### src/rtl/aqp_clkmon.sv
// aqp_clkmon: gated transition counter on a synchronized toggle, with range check and lock FSM.
module aqp_clkmon #(
  parameter int GATE_CYCLES = 28636,
  parameter int CNT_W       = 16,
  parameter int EXP_MIN     = 25100,
  parameter int EXP_MAX     = 25250,
  parameter int LOCK_COUNT  = 4
) (
  input  logic             clk,
  input  logic             reset,
  input  logic             meas_tgl,
  output logic [CNT_W-1:0] freq_count,
  output logic             count_valid,
  output logic             in_range,
  output logic             locked,
  output logic             lock_lost
);
  localparam int GW = $clog2(GATE_CYCLES);
  localparam int SW = $clog2(LOCK_COUNT + 1);
  typedef enum logic [1:0] {UNLOCKED, ACQUIRE, LOCKED} state_t;
  state_t           state;
  logic             sync_q1, sync_q2, prev, primed;
  logic [GW-1:0]    gate;
  logic [CNT_W-1:0] cnt, total;
  logic [SW-1:0]    streak;
  logic             tgl_edge, wend, hit;
  assign tgl_edge = sync_q2 ^ prev;
  assign wend     = gate == GW'(GATE_CYCLES - 1);
  // an edge landing on the window-end cycle still belongs to the closing window
  assign total    = (tgl_edge && cnt != '1) ? cnt + CNT_W'(1) : cnt;
  assign hit      = total >= CNT_W'(EXP_MIN) && total <= CNT_W'(EXP_MAX);
  assign locked   = state == LOCKED;
  always_ff @(posedge clk) begin
    if (reset) begin
      sync_q1     <= 1'b0;
      sync_q2     <= 1'b0;
      prev        <= 1'b0;
      primed      <= 1'b0;
      gate        <= '0;
      cnt         <= '0;
      streak      <= '0;
      state       <= UNLOCKED;
      freq_count  <= '0;
      count_valid <= 1'b0;
      in_range    <= 1'b0;
      lock_lost   <= 1'b0;
    end else begin
      sync_q1     <= meas_tgl;
      sync_q2     <= sync_q1;
      prev        <= sync_q2;
      gate        <= wend ? '0 : gate + GW'(1);
      cnt         <= wend ? '0 : total;
      count_valid <= wend && primed;
      lock_lost   <= 1'b0;
      if (wend) primed <= 1'b1;
      // the first window after reset may hold a spurious edge, so it is never published
      if (wend && primed) begin
        freq_count <= total;
        in_range   <= hit;
        case (state)
          UNLOCKED: if (hit) begin
            streak <= SW'(1);
            state  <= LOCK_COUNT == 1 ? LOCKED : ACQUIRE;
          end
          ACQUIRE: if (!hit) begin
            streak <= '0;
            state  <= UNLOCKED;
          end else begin
            streak <= streak + SW'(1);
            if (streak + SW'(1) == SW'(LOCK_COUNT)) state <= LOCKED;
          end
          LOCKED: if (!hit) begin
            streak    <= '0;
            state     <= UNLOCKED;
            lock_lost <= 1'b1;
          end
          default: state <= UNLOCKED;
        endcase
      end
    end
  end
endmodule
### config.mk
export PLATFORM = asap7
export DESIGN_NAME = aqp_clkmon
export DESIGN_NICKNAME = d
export VERILOG_FILES = /design/src/rtl/aqp_clkmon.sv
export SDC_FILE = /design/constraint.sdc
export NUM_CORES = 1
export LEC_CHECK = 0
export ABC_AREA = 1
export BUFFER_PORTS_ARGS = -buffer_cell BUFx2_ASAP7_75t_R
export CAP_MARGIN = 20
export CORE_MARGIN = 1.5
export CORE_UTILIZATION = 30
export CORNER = TC
export DETAILED_ROUTE_END_ITERATION = 10
export SYNTH_ARGS = -nofsm -noshare
export SYNTH_HDL_FRONTEND = slang
export SYNTH_SLANG_ARGS = --single-unit
export TNS_END_PERCENT = 10
### constraint.sdc
# times in ps, capacitances in fF
create_clock -name clk -period 700 [get_ports clk]
set_clock_uncertainty 5 [all_clocks]
set_input_delay 105 -clock clk [delete_from_list [all_inputs] [get_ports clk]]
set_output_delay 105 -clock clk [all_outputs]
set_load 5 [all_outputs]
Yosys cells after proc, flatten, opt, wreduce, memory -nomap -nowiden. Index checks and enable logic that the tools add are counted.

Add/sub/neg operators: 3. Order comparisons: 2. Eq/ne operators: 8. Mux-type cells: 11. Bitwise operators: 3. Reductions and logical operators: 9.

Operators with widths (count): adder 16 x 1 -> 16 bit, second input constant (1); >= comparator 16 x 15 -> 1 bit, second input constant (1); <= comparator 16 x 15 -> 1 bit, second input constant (1); 2-to-1 mux 16 bit (1); != test 16 bit, second input constant (1); adder 15 x 1 -> 15 bit, second input constant (1); equality test 15 bit, second input constant (1); 2-to-1 mux 3 bit (3); case mux 3 bit (3 select lines) (1); 2-to-1 mux 2 bit (4); AND reduction 4 bit (2); case mux 2 bit (3 select lines) (1); != test 2 bit, second input constant (2); adder 3 x 1 -> 3 bit, second input constant (1); equality test 3 bit, second input constant (1); logical AND 1 bit (3); != test 3 bit, second input constant (1); nonzero test 3 bit (1); OR reduction 3 bit (1); equality test 2 x 1 -> 1 bit, second input constant (1); equality test 2 bit, second input constant (1); zero test 2 bit (1); NOT 1 bit (2); OR reduction 2 bit (1); 2 further kinds (2).

Bits in registers: 59. Output and inout bits: 20. Logic and storage cells: 48.

Longest topological paths before layout. Gate-level depths: netlist of run 1.

Depth in word-level cells: 7. Gate-level depth with buffers: 17. Depth with buffers taken out: 16.

Least setup slack after synthesis of run 1. No wires, ideal clock.

Kind: register -> register. Start: register cnt[1]. End: register streak[2]. Library setup time: 20.3 ps. Arrival: 403.7 ps. Setup slack: 271.0 ps. Cell stages (with the launch flop): 17. Buffers on the path: 1. Clock period less this slack: 429.0 ps. Cells stage by stage: DFFHQNx1 -> NOR2x2 -> NAND2x2 -> NOR2x2 -> AOI21x1 -> BUFx6f -> AOI21x1 -> NOR2x2 -> NOR2x2 -> NAND2x1 -> NOR2x1 -> AOI21x1 -> NOR2x2 -> AOI21x1 -> NAND3x1 -> AND2x4 -> NOR2x2.

Longest elaborated chain between the ends: 7. Elaborated cells between the ends (all ways): 12.

Ends and longest elaborated chain: start: declaration (RTL line 24) `logic [CNT_W-1:0] cnt, total;`; start signal: assignment (RTL line 52) `cnt <= wend ? '0 : total;`; branches (longest 2 deep; another with adder 16 x 1 -> 16 bit); 2-to-1 mux 16 bit * (RTL line 30) `assign total = (tgl_edge && cnt != '1) ? cnt + CNT_W'(1) : cnt;`; >= comparator 16 x 15 -> 1 bit / <= comparator 16 x 15 -> 1 bit (equally long branches) (RTL line 31) `assign hit = total >= CNT_W'(EXP_MIN) && total <= CNT_W'(EXP_MAX);`; logical AND 1 bit * (RTL line 31); 2-to-1 mux 3 bit / != test 2 bit (equally long branches); case mux 3 bit (3 select lines) / AND reduction 4 bit (equally long branches); end signal: assignment (RTL line 69) `streak <= streak + SW'(1);`; end: declaration (RTL line 25) `logic [SW-1:0] streak;`.

Mark *: on every way between the ends. A chain may end at the register's enable or synchronous reset.

Worst setup path after layout of run 1.
Start: register cnt[8]. End: register streak[2].

Same word-level chain as after synthesis.

==> results of run 1 <==
[worst max-delay path, stage by stage (launching register included)]
cell,delay [ps]
DFFHQNx1,90
NOR2x2,29
NAND2x2,23
NOR2x2,18
AOI21x1,72
AOI21x1,42
NOR2x2,24
NOR2x1,27
NAND2x1,26
NOR2x1,16
AOI21x1,22
NOR2x2,19
AOI21x1,22
NAND3x1,26
AND2x4,28
NOR2x2,9
[flip-flops by register name, summed over array words and instances (netlist names)]
signal       count
gate            15
streak           3
freq_count      16
cnt             16
count_valid      1
sync_q2          1
primed           1
in_range         1
lock_lost        1
prev             1
state            2
sync_q1          1
[cells in the final DEF, fill, tap and decap left out, types with 5 or more instances in the layout]
master	n
AND3x1	16
AND2x2	29
NAND2x1	40
BUFx2	22
NAND3x1	9
OR3x1	7
INVx1	66
NOR3x1	6
AO21x1	6
BUFx4	9
AOI21x1	17
OA21x2	39
XOR2x2	6
NAND2x2	8
DFFHQNx1	59
OAI21x1	17
NOR2x2	15
NOR2x1	57
INVx2	5
[through the flow]
| step | hold slack (ps) | area (µm²) | cells | total power [W] | worst slack [ps] |
|---|---|---|---|---|---|
| floorplan | 43.69 | 51.67 | 427 | 0.0001124 | 271.0 |
| global placement | 44.27 | 55.04 | 534 | 0.0001127 | 194.4 |
| detailed placement | 44.33 | 55.04 | 534 | 0.0001127 | 186.1 |
| CTS | 42.41 | 57.82 | 550 | 0.0002283 | 186.7 |
| global route | 43.52 | 57.82 | 550 | 0.0002325 | 164.1 |
| finish | 42.57 | 57.82 | 550 | 0.0002269 | 185.3 |
[worst paths after layout]
path              slack (ps)          startpoint  cells past startpoint                      to
hold / removal            43  sync_q1$_SDFF_PP0_                      1      sync_q2$_SDFF_PP0_
setup / recovery         185   cnt[8]$_SDFF_PP0_                     15  streak[2]$_SDFFE_PP0P_
setup reg to reg         185   cnt[8]$_SDFF_PP0_                     15  streak[2]$_SDFFE_PP0P_
hold reg to reg           43  sync_q1$_SDFF_PP0_                      1      sync_q2$_SDFF_PP0_
[area by class of cell]
class	instances	area, µm²	area share
Clock buffer	15	2.668	0.04614
Clock inverter	1	0.1166	0.002017
Inverter	71	3.178	0.05497
Multi-Input combinational cell	286	30.25	0.5232
Sequential cell	59	17.20	0.2975
Tap cell	96	2.799	0.04841
Timing Repair Buffer	22	1.604	0.02774
[per-layer routing]
layer,part of all wire,vias up,track usage,routed length [µm]
M7,0,-,0,0
M2,0.40,1763,0.08643,352
M3,0.54,66,0.09396,471
M6,0,0,0,0
M1,-,1382,-,-
M4,0.041,25,0.01255,36
M5,0.022,0,0.01221,19
[power by group]
group          switching, W  internal (W)
clock             0.0000407     0.0000776
combinational    0.00000516    0.00000237
sequential      0.000000865      0.000100
total             0.0000468      0.000180
[cells by family (layout without fill, tap and decap cells)]
logic type                after synthesis  count (layout)
DFF                                    59              59
AOI/OAI and AO/OA                      82              82
and+or+nand+nor                       195             195
xor gates and xnor gates                9               9
buffers and inverters                  82             109
==> impl_summary.txt, run 1 <==
----------------------------------------------------
[Finish]
  # diodes ... 0
  Final Core Density ... 0.3414
  Layout net count ... 452
  Fraction of final layout cells with drive strength greater than 1 ... 0.3216
  Area growth from synthesis to layout ... 11.91%
  Filler Cells Inserted ... 794

[Timing]
  Setup Total Neg Slack ... 0 ps
  Count of final setup violators ... 0
  RSZ-0062 raised after global routing ... false
  Slew at the pin closest to its max-slew limit ... 216.9 ps
  Slew margin rel. ... 0.3223
  Hold Vio Cnt, Final ... 0
  Slew Viols, Final ... 0
  Maximum achievable frequency ... 1943 MHz
  Min Clock Period, post-route ... 514.7 ps
  Final clock period utilization by the worst path ... 0.7353

[CTS]
  Maximum level of the CTS H-tree ... 3
  Maximum buffer depth of the clock tree ... 2
  Setup bufs post-CTS ... 0
  CTS tree ... done
  Num Clock Sinks ... 59
  Clock root buffer ... BUFx4
  Number of gates given a new drive strength after cts ... 0
  Number of hold-repair buffers added at the cts stage ... 0
  Clock-pin slew reported for the worst setup and hold paths after clock tree synthesis ... 22 ps
  Total CTS buffers ... 9
  Clock latency reported for the late side of the worst-skew pair ... 62 ps

[Global route]
  Vias in the first global route ... 3267
  Largest net degree at the start of global routing ... 32
  Global-route wire length before repair ... 1464 µm
  Final global-route overflow total ... 0
  Global-route usage over all layers ... 0.04268

[Synth]
  Ys async rst share ... 0
  Post-Synthesis Net Count ... 430
  Distinct cell type count of the synthesized netlist ... 30
  Most frequently used cell type in the post-synthesis netlist ... INVx1
  Top cells by instance count after synthesis ... 66 x INVx1, 59 x DFFHQNx1, 57 x NOR2x1
  Dominant combinational cell family by area after synthesis ... simple AND/OR/NAND/NOR gates
  Ranking of synthesized cells by area ... DFFHQNx1 33%, NOR2x1 9.7%, OA21x2 7.7%
  Post-synthesis instance area ... 51.67 µm²
  Xor/xnor share of the synthesized area ... 0.02793
  #FFs+latches synth ... 59
  Proportion of netlist area held by the largest area contributor ... 0.3330
  Simple-gate portion of the synthesized area ... 0.3846
  Cell taking the most area after synthesis ... DFFHQNx1
  Compound-Gate Fraction of Synth Area ... 0.1730
  Avg Synthesized Cell Area ... 0.1210 µm²
  Number of instances in the synthesized netlist ... 427
  Sequential share of the synthesized area ... 0.3330
  Synth Warn # ... 1
  Post-synthesis share of cell area spent on full adders, half adders and majority gates ... 0
  Main flop type after synthesis ... DFFHQNx1

[Floorplanning]
  Die footprint ... 260.0 µm²
  Io pins ... 23
  Site Rows ... 48
  Area of the core ... 169.4 µm²
  Starting density of the core ... 0.3051
  Die width ... 16.12 µm
  Die Span Y ... 16.12 µm

[Detailed routing]
  DRC ... 0
  Via count of the routed design ... 3236
  Antenna Nets Post-Route ... 0
  Mean number of vias per cell ... 5.884
  Routed WL per cell ... 1.598 µm
  Overall routed net length ... 879 µm
  Number of iterations in the first detailed-routing pass ... 4
  Detailed router's first-iteration violation count ... 65

[Worst setup path]
  Crit Path Max Fanout ... 14
  Required @ worst endpoint ... 743 ps
  CP Capture Type ... flop
  Worst endpoint data arrival time ... 558 ps
  CP Class ... reg2reg
  Type of origin of the critical path ... flop

[Placed design]
  Routability congestion estimate ... 0.5547
  # port buffers ... 22
  Post-DP HPWL ... 689 µm

[Power and ir drop]
  Peak ir drop on the vdd network ... 1.077 mV
  Leak pwr ... 54.69 nW
  Power density relative to cell area ... 3924 mW/mm²

[Flow run]
  Max-cap violation count ... 0

[Worst hold path]
  Min-Delay Path Class ... reg2reg

[Run status]
  Outcome ... finished clean

----------------------------------------------------
No activity file was read; power rests on OpenSTA's default activity.
==> run 2, diff against run 1 <==
==> constraint.sdc (replaced) <==
# times in ps, capacitances in fF
create_clock -name clk -period 490 [get_ports clk]
set_clock_uncertainty 5 [all_clocks]
set_input_delay 73.5 -clock clk [delete_from_list [all_inputs] [get_ports clk]]
set_output_delay 73.5 -clock clk [all_outputs]
set_load 5 [all_outputs]
==> run 2 against run 1 <==
  * Combinational power grew 49%
  * Critical endpoint unchanged
  * Die area unchanged
  * Cell count up 0.91%
  * Maximum frequency grew 13%
  * Highest routed layer unchanged
==> impl_summary.txt, run 2 (synthesized netlist as in run 1, its figures left out) <==
----------------------------------------------------
[Finish]
  # diodes ... 0 (unchanged)
  Final Core Density ... 0.3418 (+0.0003440)
  Commonest non-fill, non-tap cells in the layout ... 66 x INVx1, 59 x DFFHQNx1, 57 x NOR2x1, 40 x NAND2x1, 39 x OA21x2
  Area growth from synthesis to layout ... 12.02%
  Largest regs ... cnt (16), freq_count (16), gate (15)
  Most common cell after layout, fill and taps aside ... INVx1
  Fraction of final layout cells with drive strength greater than 1 ... 0.3290 (+0.007390)
  Filler Cells Inserted ... 818 (+3.0%)
  Layout net count ... 457 (+1.1%)
  Post-Layout Inst Area ... 57.88 µm² (+0.10%)

[Worst setup path]
  Worst endpoint data arrival time ... 500 ps (-58 ps)
  Cell type group with the largest total delay on the critical path ... simple AND/OR/NAND/NOR gates
  Worst path slowest cell ... DFFHQNx1
  CP Capture Type ... flop
  CP Class ... reg2reg
  Worst reg2reg startpoint ... cnt[13]$_SDFF_PP0_
  Critical path buffers and inverters ... 1 (+1)
  Critical-path cell list ... NOR2x1, NAND2x2, INVx2, NAND2x1, OAI21x1, NOR2x2, NOR2x2, NOR2x1, NAND2x1, NOR2x1, AOI21x1, NOR2x2, AOI21x1, NAND3x1, AND2x4, NOR2x2
  Required @ worst endpoint ... 535 ps (-208 ps)
  Crit Path Max Fanout ... 5 (-9)
  Destination of the worst register-to-register timing path ... streak[2]$_SDFFE_PP0P_
  Biggest cell delay along the critical path ... 72 ps (-17 ps)
  Type of origin of the critical path ... flop
  R2r worst-path depth ... 16 (+1)
  Worst reg2reg setup slack ... 35 ps (-150 ps)
  Crit path top cell by count ... NOR2x2

[CTS]
  Number of gates given a new drive strength after cts ... 0 (unchanged)
  CTS tree ... done
  Clock latency reported for the late side of the worst-skew pair ... 63 ps (about the same)
  Setup bufs post-CTS ... 0 (unchanged)
  Maximum buffer depth of the clock tree ... 2 (unchanged)
  Num Clock Sinks ... 59 (unchanged)
  Maximum level of the CTS H-tree ... 3 (unchanged)
  Clock root buffer ... BUFx4
  Number of hold-repair buffers added at the cts stage ... 0 (unchanged)
  Total CTS buffers ... 9 (unchanged)
  Clock-pin slew reported for the worst setup and hold paths after clock tree synthesis ... 23 ps (about the same)

[Flow run]
  Max-cap violation count ... 0 (unchanged)

[Floorplanning]
  Die width ... 16.12 µm (unchanged)
  Site Rows ... 48 (unchanged)
  Area of the core ... 169.4 µm² (unchanged)
  Io pins ... 23 (unchanged)
  Starting density of the core ... 0.3051 (unchanged)
  Die Span Y ... 16.12 µm (unchanged)
  Die footprint ... 260.0 µm² (unchanged)

[Detailed routing]
  DRC ... 0 (unchanged)
  M4 Wirelength ... 35 µm (-2.8%)
  Mean number of vias per cell ... 5.890 (+0.11%)
  Via count of the routed design ... 3269 (+1.0%)
  Sum of routed wire segments on M2 ... 343 µm (-2.6%)
  Antenna Nets Post-Route ... 0 (unchanged)
  Overall routed net length ... 865 µm (-1.6%)
  Number of iterations in the first detailed-routing pass ... 2 (-2)
  Routed WL per cell ... 1.559 µm (-2.5%)
  Detailed router's first-iteration violation count ... 40 (-38%)
  M3 wire len ... 464 µm (-1.5%)

[Timing]
  Min Clock Period, post-route ... 454.5 ps (-60.18 ps)
  Hold Vio Cnt, Final ... 0 (unchanged)
  WHS ... 23.75 ps (-18.82 ps)
  Slew at the pin closest to its max-slew limit ... 178.9 ps (-37.96 ps)
  Slew margin rel. ... 0.4409 (+0.1186)
  Count of final setup violators ... 0 (unchanged)
  RSZ-0062 raised after global routing ... false
  Slew Viols, Final ... 0 (unchanged)
  Setup Total Neg Slack ... 0 ps (unchanged)
  Final clock period utilization by the worst path ... 0.9276 (+0.1923)
  Maximum achievable frequency ... 2200 MHz (+13%)

[Worst hold path]
  Min-Delay Path Class ... in2reg
  End point of the worst hold path ... sync_q1$_SDFF_PP0_
  Worst Hold Path Cells ... 2 (+1)
  Launch instance of the worst min-delay path ... meas_tgl

[Power and ir drop]
  Leak pwr ... 54.86 nW (+0.32%)
  Power density relative to cell area ... 5268 mW/mm² (+34%)
  Peak ir drop on the vdd network ... 1.786 mV (+66%)
  Tot Pwr ... 0.0003049 W (+34%)

[Placed design]
  Routability congestion estimate ... 0.5535 (-0.22%)
  Standard cell area after detailed placement ... 55.48 µm² (+0.79%)
  # port buffers ... 22 (unchanged)
  Post-DP HPWL ... 682.9 µm (-0.89%)

[Global route]
  Vias in the first global route ... 3267 (unchanged)
  Global-route usage over all layers ... 0.04241 (-0.0002732)
  Global-route wire length before repair ... 1454 µm (-0.68%)
  Largest net degree at the start of global routing ... 23 (-28%)
  Final global-route overflow total ... 0 (unchanged)

[Run status]
  Outcome ... finished clean

----------------------------------------------------
## run 2: report_power, final
part	internal [W]	total, W	switching, W
Clock	0.0000869	0.000150	0.0000626
Sequential	0.000143	0.000144	0.00000120
Combinational	0.00000388	0.0000113	0.00000740
Total	0.000234	0.000305	0.0000712
## run 2: metrics by stage
step	setup slack, ps	std cells
CTS	34.64	555
global placement	36.96	539
floorplan	60.99	427
global route	9.888	555
detailed placement	33.28	539
finish	35.46	555
## run 2: layer usage
layer	share of wire	GRT usage
M7	0	0
M3	0.54	0.09384
M5	0.024	0.01345
M2	0.40	0.08470
M6	0	0
M4	0.040	0.01195
## run 2: final cells by class
type | count | area, µm² | area share
clock buffers | 12 | 1.997 | 0.03451
clock inverters | 4 | 0.4082 | 0.007053
repair buffers | 27 | 2.041 | 0.03526
well taps | 96 | 2.799 | 0.04836
inverters | 71 | 3.178 | 0.05491
multi-input cells | 286 | 30.25 | 0.5227
flip-flops and latches | 59 | 17.20 | 0.2972
## run 2: worst max path at each step
stage / from / to / slack, ps / cells past startpoint
floorplan: cnt[1]$_SDFF_PP0_ / streak[2]$_SDFFE_PP0P_ / 61 / 16
global placement: cnt[13]$_SDFF_PP0_ / streak[2]$_SDFFE_PP0P_ / 37 / 16
detailed placement: cnt[13]$_SDFF_PP0_ / streak[2]$_SDFFE_PP0P_ / 33 / 16
CTS: cnt[13]$_SDFF_PP0_ / streak[2]$_SDFFE_PP0P_ / 35 / 16
global route: cnt[13]$_SDFF_PP0_ / streak[2]$_SDFFE_PP0P_ / 10 / 16
finish: cnt[13]$_SDFF_PP0_ / streak[2]$_SDFFE_PP0P_ / 35 / 16
==> run 3, diff against run 2 <==
--- a/config.mk
+++ b/config.mk
@@ -6,12 +6,13 @@
 export NUM_CORES = 1
 export LEC_CHECK = 0
 export ABC_AREA = 1
+export ABC_CLOCK_PERIOD_IN_PS = 490
 export BUFFER_PORTS_ARGS = -buffer_cell BUFx2_ASAP7_75t_R
-export CAP_MARGIN = 20
 export CORE_MARGIN = 1.5
-export CORE_UTILIZATION = 30
+export CORE_UTILIZATION = 49
 export CORNER = TC
 export DETAILED_ROUTE_END_ITERATION = 10
+export PLACE_DENSITY = 0.68
 export SYNTH_ARGS = -nofsm -noshare
 export SYNTH_HDL_FRONTEND = slang
 export SYNTH_SLANG_ARGS = --single-unit
==> run 3 against run 2 <==
  * Utilization is 22 points higher
  * Via count down 0.15%
  * Sequential share of layout area rose by 0.54 points
  * Critical path depth did not move
  * Worst setup slack worse by 3.3 ps
  * Sequential power is essentially flat
  * Flip-flop and latch count unchanged
  * Largest power group is now registers
  * Largest cell class unchanged
==> impl_summary.txt, run 3 (synthesized netlist as in run 1, its figures left out) <==
----------------------------------------------------
[Worst setup path]
  Worst reg2reg startpoint ... cnt[1]$_SDFF_PP0_
  Crit Path Max Fanout ... 6 (+1)
  Required @ worst endpoint ... 534 ps (-2 ps)
  Critical path launch point ... cnt[1]$_SDFF_PP0_
  Worst endpoint data arrival time ... 502 ps (+2 ps)
  Critical path buffers and inverters ... 1 (unchanged)
  Biggest cell delay along the critical path ... 79 ps (+7 ps)
  CP Capture Type ... flop
  Crit path top cell by count ... NOR2x2
  Critical-path cell list ... NOR2x2, NAND2x2, NOR2x2, AOI21x1, BUFx3, AOI21x1, NOR2x2, NOR2x1, NAND2x1, OAI21x1, NOR2x1, NAND2x2, NAND2x2, NAND3x1, AND2x4, NOR2x2
  Worst path slowest cell ... DFFHQNx1
  Cell type group with the largest total delay on the critical path ... simple AND/OR/NAND/NOR gates
  CP Class ... reg2reg
  Type of origin of the critical path ... flop

[Floorplanning]
  Die footprint ... 176.0 µm² (-32%)
  Site Rows ... 37 (-23%)
  Area of the core ... 102.0 µm² (-40%)
  Die Span Y ... 13.27 µm (-18%)
  Io pins ... 23 (unchanged)
  Starting density of the core ... 0.5068 (+0.2017)
  Die width ... 13.27 µm (-18%)

[Finish]
  Largest regs ... cnt (16), freq_count (16), gate (15)
  Area growth from synthesis to layout ... 10.02%
  # diodes ... 0 (unchanged)
  Most common cell after layout, fill and taps aside ... INVx1
  Fraction of final layout cells with drive strength greater than 1 ... 0.3304 (+0.001459)
  Layout net count ... 458 (+0.22%)
  Commonest non-fill, non-tap cells in the layout ... 66 x INVx1, 59 x DFFHQNx1, 57 x NOR2x1, 40 x NAND2x1, 39 x OA21x2
  Post-Layout Cell Count ... 534 (-3.8%)
  Post-Layout Inst Area ... 56.85 µm² (-1.8%)

[Timing]
  WHS ... 20.07 ps (-3.677 ps)
  Slew margin rel. ... 0.4497 (+0.008757)
  Hold Vio Cnt, Final ... 0 (unchanged)
  Setup Total Neg Slack ... 0 ps (unchanged)
  RSZ-0062 raised after global routing ... false
  Maximum achievable frequency ... 2184 MHz (-0.72%)
  Slew at the pin closest to its max-slew limit ... 176.1 ps (-2.802 ps)
  Count of final setup violators ... 0 (unchanged)
  Slew Viols, Final ... 0 (unchanged)
  Final clock period utilization by the worst path ... 0.9344 (+0.006769)
  Min Clock Period, post-route ... 457.9 ps (+3.317 ps)

[Detailed routing]
  Overall routed net length ... 846 µm (-2.2%)
  Antenna Nets Post-Route ... 0 (unchanged)
  Detailed router's first-iteration violation count ... 48 (+20%)
  Sum of routed wire segments on M2 ... 355 µm (+3.5%)
  Top routing layer in use ... M5
  M3 wire len ... 424 µm (-8.6%)
  M4 Wirelength ... 43 µm (+23%)
  Number of iterations in the first detailed-routing pass ... 2 (unchanged)
  Via count of the routed design ... 3264 (-0.15%)
  Mean number of vias per cell ... 6.112 (+3.8%)
  Routed WL per cell ... 1.584 µm (+1.6%)
  DRC ... 0 (unchanged)

[CTS]
  Clock-pin slew reported for the worst setup and hold paths after clock tree synthesis ... 32 ps (+9 ps)
  Number of gates given a new drive strength after cts ... 0 (unchanged)
  Setup bufs post-CTS ... 0 (unchanged)
  Maximum level of the CTS H-tree ... 3 (unchanged)
  Num Clock Sinks ... 59 (unchanged)
  CTS tree ... done
  Clock root buffer ... BUFx2
  Maximum buffer depth of the clock tree ... 2 (unchanged)
  Number of hold-repair buffers added at the cts stage ... 0 (unchanged)
  Total CTS buffers ... 9 (unchanged)
  Clock latency reported for the late side of the worst-skew pair ... 64 ps (about the same)

[Global route]
  Global-route wire length before repair ... 1437 µm (-1.2%)
  Largest net degree at the start of global routing ... 23 (unchanged)
  Global-route usage over all layers ... 0.06194 (+0.01953)
  Vias in the first global route ... 3171 (-2.9%)
  Final global-route overflow total ... 0 (unchanged)

[Placed design]
  # port buffers ... 22 (unchanged)
  Standard cell area after detailed placement ... 54.92 µm² (-1.0%)
  Routability congestion estimate ... 0.5551 (+0.29%)
  Post-DP HPWL ... 675.2 µm (-1.1%)
  Post-placement cell count ... 518 (-3.9%)

[Flow run]
  Max-cap violation count ... 0 (unchanged)

[Worst hold path]
  Min-Delay Path Class ... in2reg
  Launch instance of the worst min-delay path ... meas_tgl

[Power and ir drop]
  Power density relative to cell area ... 4863 mW/mm² (-7.7%)
  Peak ir drop on the vdd network ... 1.481 mV (-17%)
  Leak pwr ... 54.18 nW (-1.3%)
  Tot Pwr ... 0.0002765 W (-9.3%)

[Run status]
  Outcome ... finished clean

----------------------------------------------------
-- run 3: power breakdown --
part / switching (W) / internal [W] / leakage, nW
Sequential: 0.00000121 / 0.000143 / 12.9
Clock: 0.0000539 / 0.0000673 / 2.43
Combinational: 0.00000749 / 0.00000388 / 38.8
Total: 0.0000626 / 0.000214 / 54.2
-- run 3: final timing paths --
| kind | depth (start not counted) | slack [ps] | to |
|---|---|---|---|
| hold / removal | 2 | 20 | sync_q1$_SDFF_PP0_ |
| hold reg to reg | 1 | 44 | sync_q2$_SDFF_PP0_ |
| setup reg to reg | 16 | 32 | streak[2]$_SDFFE_PP0P_ |
| setup / recovery | 16 | 32 | streak[2]$_SDFFE_PP0P_ |
-- run 3: cell type report --
type,count,area (µm²)
multi-input cells,286,30.25
clock buffers,15,1.852
clock inverters,1,0.07290
well taps,74,2.158
inverters,71,3.178
repair buffers,28,2.129
flip-flops and latches,59,17.20
fillers,562,45.11
-- run 3: metrics by stage --
step | setup WS, ps | util
2_1_floorplan | 60.99 | -
3_3_place_gp | 39.50 | 0.5387
3_5_place_dp | 33.12 | 0.5387
4_1_cts | 29.81 | 0.5576
5_1_grt | 6.457 | 0.5576
6_report | 32.14 | 0.5576
-- run 3: worst reg2reg max path, stage delays in order, from the launching register on --
cell      delay (ps)
DFFHQNx1          79
NOR2x2            27
NAND2x2           30
NOR2x2            20
AOI21x1           32
BUFx3             35
AOI21x1           18
NOR2x2            24
NOR2x1            24
NAND2x1           19
OAI21x1           13
NOR2x1            20
NAND2x2           19
NAND2x2           20
NAND3x1           23
AND2x4            28
NOR2x2             9
-- run 3: routing by layer --
| metal | GRT usage | vias to the layer above |
|---|---|---|
| M1 | - | 1394 |
| M2 | 0.1364 | 1740 |
| M3 | 0.1241 | 98 |
| M4 | 0.01627 | 32 |
| M5 | 0.02405 | 0 |
| M6 | 0 | 0 |
| M7 | 0 | - |
